`src/rtl/mips_pipe_pkg.sv`:
```
// Shared field positions and hazard-controller state for the MIPS pipeline.
// The check_lw_ex and register-bundle slices used by the ID-stage hazard logic live here.
package mips_pipe_pkg;

  localparam int LW_VALID_BIT = 5;
  localparam int LW_DEST_MSB  = 4;
  localparam int LW_DEST_LSB  = 0;

  localparam int RS_MSB = 14;
  localparam int RS_LSB = 10;
  localparam int RT_MSB = 9;
  localparam int RT_LSB = 5;
  localparam int RD_MSB = 4;
  localparam int RD_LSB = 0;

  typedef enum logic {
    RUN   = 1'b0,
    STALL = 1'b1
  } hz_state_t;

endpackage

```
`src/rtl/load_use_hazard_ctrl.sv`:
```
// Load-use hazard controller: holds PC/IF-ID and bubbles ID/EX for LOAD_STALL_CYCLES per hazard.
// Stall/flush outputs are combinational (0 cycles); state and stall_count update at the next edge.
module load_use_hazard_ctrl
  import mips_pipe_pkg::*;
#(
  parameter int LOAD_STALL_CYCLES = 1,
  parameter int STALL_CNT_W       = 16
) (
  input  logic                   clk,
  input  logic                   rst_n,
  input  logic                   id_valid,
  input  logic [14:0]            id_regs,
  input  logic                   id_uses_rt,
  input  logic [5:0]             check_lw_ex,
  input  logic                   flush_ex,
  output logic                   pc_write_en,
  output logic                   ifid_write_en,
  output logic                   ifid_flush,
  output logic                   idex_bubble,
  output logic                   stall_active,
  output logic [STALL_CNT_W-1:0] stall_count
);

  localparam logic [2:0] REM_INIT = 3'(LOAD_STALL_CYCLES - 1);

  hz_state_t  state, state_nxt;
  logic [2:0] rem, rem_nxt;
  logic       hz;
  logic       stall_raw;
  logic       flush_raw;

  // $0 is hardwired zero, so a load targeting it can never feed a consumer.
  assign hz = id_valid & check_lw_ex[LW_VALID_BIT]
            & (check_lw_ex[LW_DEST_MSB:LW_DEST_LSB] != 5'd0)
            & ((check_lw_ex[LW_DEST_MSB:LW_DEST_LSB] == id_regs[RS_MSB:RS_LSB])
               | (id_uses_rt & (check_lw_ex[LW_DEST_MSB:LW_DEST_LSB] == id_regs[RT_MSB:RT_LSB])));

  always_ff @(posedge clk or negedge rst_n) begin
    if (!rst_n) begin
      state <= RUN;
      rem   <= 3'd0;
    end else begin
      state <= state_nxt;
      rem   <= rem_nxt;
    end
  end

  always_comb begin
    state_nxt = state;
    rem_nxt   = rem;
    stall_raw = 1'b0;
    flush_raw = 1'b0;
    case (state)
      RUN: begin
        if (flush_ex) begin
          flush_raw = 1'b1;
        end else if (hz) begin
          stall_raw = 1'b1;
          if (LOAD_STALL_CYCLES > 1) begin
            state_nxt = STALL;
            rem_nxt   = REM_INIT;
          end
        end
      end
      STALL: begin
        if (flush_ex) begin
          flush_raw = 1'b1;
          state_nxt = RUN;
          rem_nxt   = 3'd0;
        end else begin
          // ID is frozen here, so hz is ignored until RUN resumes.
          stall_raw = 1'b1;
          if (rem <= 3'd1) begin
            state_nxt = RUN;
            rem_nxt   = 3'd0;
          end else begin
            rem_nxt = rem - 3'd1;
          end
        end
      end
      default: begin
        state_nxt = RUN;
        rem_nxt   = 3'd0;
      end
    endcase
  end

  // Outputs fall back to normal-cycle values for as long as reset is held.
  assign stall_active  = rst_n & stall_raw;
  assign ifid_flush    = rst_n & flush_raw;
  assign pc_write_en   = ~stall_active;
  assign ifid_write_en = ~stall_active;
  assign idex_bubble   = stall_active | ifid_flush;

  always_ff @(posedge clk or negedge rst_n) begin
    if (!rst_n) begin
      stall_count <= '0;
    end else if (stall_active && (stall_count != {STALL_CNT_W{1'b1}})) begin
      stall_count <= stall_count + STALL_CNT_W'(1);
    end
  end

endmodule

```
`config.mk`:
```
export PLATFORM = asap7
export DESIGN_NAME = load_use_hazard_ctrl
export DESIGN_NICKNAME = d
export VERILOG_FILES = /design/src/rtl/mips_pipe_pkg.sv /design/src/rtl/load_use_hazard_ctrl.sv
export SDC_FILE = /design/constraint.sdc
export NUM_CORES = 1
export LEC_CHECK = 0
export BUFFER_PORTS_ARGS = -buffer_cell BUFx2_ASAP7_75t_R
export CAP_MARGIN = 10
export CORE_ASPECT_RATIO = 1.5
export CORE_MARGIN = 2
export CORE_UTILIZATION = 40
export CORNER = BC
export CTS_CLUSTER_DIAMETER = 8
export DETAILED_ROUTE_END_ITERATION = 7
export PLACE_DENSITY_LB_ADDON = 0.2
export SYNTH_ARGS = -nofsm -noshare
export SYNTH_HDL_FRONTEND = slang
export SYNTH_SLANG_ARGS = --single-unit
export TNS_END_PERCENT = 10
```
`constraint.sdc`:
```
# times in ps, capacitances in fF
create_clock -name clk -period 590 [get_ports clk]
set_input_delay 118 -clock clk [delete_from_list [all_inputs] [get_ports clk]]
set_output_delay 118 -clock clk [all_outputs]
set_load 2 [all_outputs]
```
## Word level (Yosys, flattened, before mapping)

Cells that the tools add are included.

- Register bits after elaboration: 20
- Input bits: 26
- Output and inout port bits: 21
- Word-level logic and storage cells: 31

- Add/sub/neg operators: 2
- $lt $le $gt $ge: 1
- Eq/ne operators: 3
- Multiplexer cells: 10
- Bitwise gates (word level): 10
- Reductions and logical operators: 2

Operators by type and width:

| cell | count |
|---|---|
| 16-bit by 1-bit adder with 16-bit output, second input constant | 1 |
| 16-bit != test, second input constant | 1 |
| 5-bit == test | 2 |
| 1-bit 2-to-1 mux | 7 |
| 1-bit AND | 6 |
| 3-bit 2-to-1 mux | 2 |
| 5-bit nonzero test | 1 |
| 3-bit by 1-bit <= comparator with 1-bit output, second input constant | 1 |
| 3-bit by 1-bit subtractor with 3-bit output, second input constant | 1 |
| 1-bit inverter | 2 |
| 1-bit bitwise OR | 2 |
| 1-bit one-hot mux with 2 select lines | 1 |
| 1-bit logical AND | 1 |

## Longest topological paths before layout

Gate-level depths: netlist of the first run.

- Word-level depth: 9
- Depth in mapped cells: 9
- Gate-level depth less buffers: 7

## Worst setup path after synthesis of the first run

OpenSTA, ideal clock, no wires.

- Path type: input -> output
- Start point: input port check_lw_ex[0]
- End point: output port pc_write_en
- Arrival time: 253.7 ps
- Data required time: 472.0 ps
- Slack: 218.3 ps
- Stages on the path: 8
- Buffers on the path: 2
- Path through: XNOR2x2 -> AND2x2 -> AND4x1 -> OA21x2 -> OA21x2 -> BUFx2 -> INVx1 -> BUFx2

- Cells in the longest elaborated chain, start to end: 9
- Elaborated cells between the ends (all ways): 12
- Classes of those cells: 2 x eq/ne; 3 x mux; 6 x bitwise; 1 x reduce/logical

RTL lines:

| item | line | text |
|---|---|---|
| from (decl) | load_use_hazard_ctrl.sv:14 | `input logic [5:0] check_lw_ex,` |
| 5-bit == test | load_use_hazard_ctrl.sv:36 | `\| (id_uses_rt & (check_lw_ex[LW_DEST_MSB:LW_DEST_LSB] == id_regs[RT_MSB:RT_LSB])));` |
| 1-bit AND | load_use_hazard_ctrl.sv:36 |  |
| 1-bit bitwise OR | load_use_hazard_ctrl.sv:36 |  |
| 1-bit AND (*) | load_use_hazard_ctrl.sv:35 | `& ((check_lw_ex[LW_DEST_MSB:LW_DEST_LSB] == id_regs[RS_MSB:RS_LSB])` |
| 1-bit 2-to-1 mux (*) | load_use_hazard_ctrl.sv:57 | `end else if (hz) begin` |
| 1-bit 2-to-1 mux (*) | load_use_hazard_ctrl.sv:55 | `if (flush_ex) begin` |
| 1-bit one-hot mux with 2 select lines (*) | load_use_hazard_ctrl.sv:53 | `case (state)` |
| 1-bit AND (*) | load_use_hazard_ctrl.sv:89 | `assign stall_active = rst_n & stall_raw;` |
| via stall_active | load_use_hazard_ctrl.sv:20 | `output logic stall_active,` |
| 1-bit inverter (*) | -- |  |
| to (decl) | load_use_hazard_ctrl.sv:16 | `output logic pc_write_en,` |

The timed path passes the listed nets; every way through them passes the cells marked *.

## Worst setup path in the final report of the first run

- Start point: input port check_lw_ex[4]
- End point: output port pc_write_en

- Cells in the longest elaborated chain, start to end: 9
- Elaborated cells between the ends (all ways): 12
- Classes of those cells: 2 x eq/ne; 3 x mux; 6 x bitwise; 1 x reduce/logical

RTL lines:

| item | line | text |
|---|---|---|
| 5-bit == test | load_use_hazard_ctrl.sv:36 |  |
| 1-bit AND | load_use_hazard_ctrl.sv:36 |  |
| 1-bit bitwise OR | load_use_hazard_ctrl.sv:36 |  |
| 1-bit AND (*) | load_use_hazard_ctrl.sv:35 |  |
| 1-bit 2-to-1 mux (*) | load_use_hazard_ctrl.sv:57 |  |
| 1-bit 2-to-1 mux (*) | load_use_hazard_ctrl.sv:55 |  |
| 1-bit one-hot mux with 2 select lines (*) | load_use_hazard_ctrl.sv:53 |  |
| 1-bit AND (*) | load_use_hazard_ctrl.sv:89 |  |
| 1-bit inverter (*) | load_use_hazard_ctrl.sv:91 | `assign pc_write_en = ~stall_active;` |

Mark *: on every way between the ends. The rest lies on a longest branch, timed or not.

==> impl_metrics.toml, run 1 <==
[run_status]
outcome = "finished, final reports clean"

[timing]
skew_ps = 2.853
slew_headroom_pct = 75.07
fmax_mhz = 2663
tightest_slew_ps = 79.77
rsz0062_at_grt = "no"
finalSetupViolCount = 0
period_share_pct = 63.66
slew_violations = 0
final.min_clock_period_ps = 375.6
tns_ps = 0
final-hold-violation-count = 0

[worst_hold_path]
holdPathStages = 1
hold_path_end = "rem[2]"
hp-start = "rem[2]"
hp-class = "flip-flop to flip-flop"

[worst_setup_path]
critPathLaunch = "check_lw_ex[4]"
start_kind = "primary input"
slowest_stage = "OA222x2"
reg2reg_depth = 7
end_kind = "output pin"
arrival_ps = 258
crit_chain = "BUFx2 > INVx1 > OA222x2 > AND4x1 > OA21x2 > OA21x2 > INVx1 > BUFx2"
path_class = "primary input to output pin"
timing.rr.end = "stall_count[4]"
reg2reg_slack_ps = 283
critPathMaxStageDelay_ps = 26
r2r-start = "stall_count[1]"
crit_required_ps = 472
critPathMaxFanout = 4

[clock_tree]
insertion_delay_ps = 34
postCtsHoldBufs = 0
cts_resized = 0
clk_path_buf_depth = 2
clock_sinks = 20
cts_root_buffer = "BUFx2"
cts_buffers = 3
htree_levels = 1
cts_tree = "done"
post-cts-setup-buffers = 0
path_clk_slew_ps = 25

[grt]
grt_max_degree = 24
gr-total-overflow = 0
grt_pass1_wl_um = 593
grt_use_total_pct = 3.869
grt_pass1_vias = 1290

[detailed_routing]
routed-wl-m4_um = 31
wl_m3_um = 181
vias = 1270
drt-m2-wl_um = 116
vias_per_cell = 5.359
postRouteAntennaNets = 0
drc = 0
drt_iter0_markers = 7
drt_wl_total_um = 363
routedWlPerCell_um = 1.532
drt_pass1_iterations = 2

[finish]
drive_gt1_share_pct = 43.58
nets = 206
fin_util_pct = 55.28
num_antenna_cells = 0
syn_to_final_growth_pct = 30.40

[synthesis]
synthFlopType = "DFFASRHQNx1"
synth_common_cells = "INVx1 (25), DFFASRHQNx1 (20), XNOR2x2 (12), OAI21x1 (7), OR5x1 (7)"
ys_warn_count = 1
syn_area_sq_um = 17.74
synth.largest_area_cell = "DFFASRHQNx1"
synth_top_area_share_pct = 42.73
yosysMostFrequentCell = "INVx1"
yosysUniqueCellTypes = 27
synth_area_leaders = "DFFASRHQNx1 (43%), XNOR2x2 (11%), INVx1 (6.2%), XNOR2x1 (4.9%), OAI21x1 (4.6%)"
ys_seq_area_share_pct = 42.73
async_reset_ff_share_pct = 100.0
synth_cells = 120
syn-mean-instance-area_sq_um = 0.1479
ys_seq_elements = 20

[placement]
place_congestion = 0.4914
dp_hpwl_um = 311.7
portBuffers = 41

[pwr]
p_per_area_nw_per_um2 = 3605
p_leak_nw = 13.06
peakVddDrop_mv = 1.491

[die]
die_area_sq_um = 114.7
placementRows = 29
start_util_pct = 42.39
fp.dieH_um = 12.16
core-area_sq_um = 41.86
io_pins = 47
die_w_um = 9.438

[run]
cap_violations = 0
worst max path at each step:
stage	end	slack, ps	depth (start not counted)
6_report	pc_write_en	214	8
5_1_grt	pc_write_en	208	8
4_1_cts	ifid_write_en	214	8
3_5_place_dp	ifid_write_en	214	8
3_3_place_gp	pc_write_en	215	8
2_1_floorplan	pc_write_en	218	8
critical path: cells and delay by family:
kind            cells  cell delay [ps]
buf+inv             4               49
simple gates        1               24
compound gates      3               65
where the power goes:
part           switching [mW]  leakage [nW]  internal, mW
sequential            0.00134          2.24        0.0353
combinational         0.00732          10.5       0.00874
clock                  0.0161         0.283        0.0145
sequential cells by signal, indices dropped and copies added (netlist names):
register,cells
state,1
rem,3
stall_count,16
layer usage:
layer  share of wire, %  global-route usage [%]  vias to the layer above
M1                    -                       -                      487
M2                   32                   6.926                      697
M3                   50                   8.053                       61
M4                  8.5                   1.739                       25
M5                  9.1                   2.083                        0
M6                    0                       0                        0
M7                    0                       0                        -
area by class of cell:
class,instances,area (sq um)
tie cells,20,0.8748
well taps,58,1.691
clock buffers,4,0.3937
repair buffers,41,2.989
fillers,250,18.72
flip-flops and latches,20,7.582
inverters,25,1.094
multi-input cells,69,8.515
kinds of logic (layout without fill, tap and decap cells):
family / after synthesis / count (layout) / share of synthesized area, %
AND/OR/NAND/NOR: 34 / 34 / 20.46
XOR/XNOR: 17 / 17 / 15.78
flip-flops: 20 / 20 / 42.73
buffers and inverters: 30 / 70 / 9.039
AO/OA/AOI/OAI: 18 / 18 / 11.75
other: 1 / 20 / 0.2465
layout by cell type (no fill, tap or decap):
cell type and count:
DFFASRHQNx1 20, BUFx8 1, OAI21x1 7, OA21x2 3
AOI21x1 2, OR5x1 7, OA211x2 2, OR4x2 3
AO21x1 2, OA222x2 1, NAND2x1 2, AND4x1 2
XNOR2x1 5, NOR3x1 1, TIEHIx1 20, AOI22x1 1
AND2x2 6, BUFx2 44, XNOR2x2 12, INVx1 25
AND2x4 2, NAND2x2 1, AND5x1 1, OR3x1 3
OR4x1 1, OR3x2 3, AND3x1 2
per-stage QoR:
stage	worst slack, ps	cell area, sq um	instances	hold WS (ps)	power (mW)
after CTS	213.5	23.14	237	38.17	0.08392
after global routing	208.1	23.14	237	39.90	0.08621
final	214.4	23.14	237	37.95	0.08341
after global placement	215.3	22.74	233	37.12	0.05382
after detailed placement	213.9	22.74	233	38.05	0.05400
after floorplan	218.3	18.57	139	35.71	0.04723
No activity file was read; power rests on OpenSTA's default activity.
==> run 2, diff against run 1 <==
==> constraint.sdc (replaced) <==
# times in ps, capacitances in fF
create_clock -name clk -period 360 [get_ports clk]
set_input_delay 72 -clock clk [delete_from_list [all_inputs] [get_ports clk]]
set_output_delay 72 -clock clk [all_outputs]
set_load 2 [all_outputs]
==> run 2 against run 1 <==
Clock power up 19%. Non-clock buffer count stayed put. Count of clock-buffer cells in the layout shrank 1. Cell count shrank 0.42%. Largest cell class unchanged. Largest power group unchanged.
==> impl_metrics.toml, run 2 (synthesis results as in run 1) <==
[detailed_routing]
drt_iter0_markers = 27
drc = 0
drt_wl_total_um = 363
vias = 1226
drt-m2-wl_um = 119
postRouteAntennaNets = 0
routedWlPerCell_um = 1.538
drt_pass1_iterations = 2
vias_per_cell = 5.195
wl_m3_um = 177
highest_layer = "M5"
routed-wl-m4_um = 30

[worst_setup_path]
crit_top_cell = "OR5x1"
critPathMaxFanout = 14
path_class = "flip-flop to flip-flop"
crit_family = "simple AND/OR/NAND/NOR gates"
crit_buf_inv = 0
start_kind = "flip-flop"
cp_num_cells = 7
slowest_stage = "DFFASRHQNx1"
critPathMaxStageDelay_ps = 59
reg2reg_depth = 7
arrival_ps = 328
crit_required_ps = 381
crit_chain = "OR5x1 > OR4x1 > OR5x1 > OA211x2 > NAND2x2 > OR5x1 > XNOR2x2"
end_kind = "flip-flop"

[clock_tree]
cts_tree = "done"
postCtsHoldBufs = 0
clk_path_buf_depth = 2
clock_sinks = 20
cts_buffers = 3
path_clk_slew_ps = 25
insertion_delay_ps = 34
cts_root_buffer = "BUFx2"
post-cts-setup-buffers = 0
htree_levels = 1
cts_resized = 0

[timing]
period_share_pct = 85.24
fin_ws_ps = 53.14
slew_headroom_pct = 75.05
fmax_mhz = 3259
tns_ps = 0
skew_ps = 2.733
tightest_slew_ps = 79.83
final.min_clock_period_ps = 306.9
slew_violations = 0
finalSetupViolCount = 0
final-hold-violation-count = 0
rsz0062_at_grt = "no"

[run_status]
outcome = "finished, final reports clean"

[die]
die_area_sq_um = 114.7
fp.dieH_um = 12.16
io_pins = 47
placementRows = 29
die_w_um = 9.438
core-area_sq_um = 41.86
start_util_pct = 42.39

[finish]
top_regs = "stall_count (16), rem (3), state (1)"
fin_util_pct = 54.86
num_antenna_cells = 0
largest_reg_flops = 16
top_register = "stall_count"
drive_gt1_share_pct = 43.26
most-common-layout-cells = "BUFx2 (44), INVx1 (25), DFFASRHQNx1 (20), TIEHIx1 (20), XNOR2x2 (12)"
nets = 206
layout_commonest_cell = "BUFx2"
syn_to_final_growth_pct = 29.42

[pwr]
p_leak_nw = 12.91
p_total_uw = 122.9
pwr-share-comb_pct = 21.4
p_sw_uw = 39.21
clockPowerShare_pct = 29.7
peakVddDrop_mv = 2.168
intPower_uw = 83.66
power_frac_seq_pct = 48.9
p_per_area_nw_per_um2 = 5351
switching_share_pct = 31.91

[grt]
grt_pass1_vias = 1277
gr-total-overflow = 0
grt_max_degree = 24
grt_pass1_wl_um = 594
grt_use_total_pct = 3.900

[placement]
dp_hpwl_um = 316.2
portBuffers = 41
place_congestion = 0.4960
place_worst_setup_slack_ps = 59.22

[worst_hold_path]
holdPathStages = 1
hp-class = "flip-flop to flip-flop"

[run]
cap_violations = 0
run 2: changes by cell type in the layout (fill, tap and decap cells not counted):
cell	previous run	this run
BUFx8	1	0
run 2: worst register-to-register path: cells and delay by family (launching register included):
| family | cells | stage delay [ps] |
|---|---|---|
| xor gates and xnor gates | 1 | 21 |
| AOI/OAI and AO/OA | 1 | 31 |
| and+or+nand+nor | 5 | 183 |
| DFF | 1 | 59 |
run 2: final timing paths:
path / start / end / slack, ps
worst min register to register: rem[2] / rem[2] / 38
worst max register to register: stall_count[1] / stall_count[11] / 53
max in group asynchronous: rst_n / stall_count[6] / 297
worst min-delay path: rem[2] / rem[2] / 38
worst max-delay path: stall_count[1] / stall_count[11] / 53
min in group asynchronous: rst_n / stall_count[7] / 42
run 2: through the flow:
stage	area (sq um)	cells	hold slack, ps
finish	22.96	236	38.33
global route	22.96	236	40.22
CTS	22.96	236	38.50
detailed placement	22.74	233	38.35
global placement	22.74	233	37.11
floorplan	18.57	139	35.71
run 2: power groups by stage:
stage | clock network (mW) | registers, mW | logic, mW
4_1_cts | 0.0372 | 0.0601 | 0.0265
6_report | 0.0365 | 0.0600 | 0.0263
5_1_grt | 0.0380 | 0.0603 | 0.0277
3_3_place_gp | 0 | 0.0620 | 0.0262
3_5_place_dp | 0 | 0.0620 | 0.0265
2_1_floorplan | 0 | 0.0617 | 0.0157
run 2: metal layers:
layer,vias up,track usage [%]
M1,487,-
M2,658,6.961
M3,56,8.131
M4,25,1.597
M5,0,2.256
M6,0,0
M7,-,0
run 2: area by class of cell:
cell class,instances,area [sq um]
fillers,246,18.90
repair buffers,41,2.989
clock buffers,3,0.2187
flip-flops and latches,20,7.582
multi-input cells,69,8.515
well taps,58,1.691
tie cells,20,0.8748
inverters,25,1.094
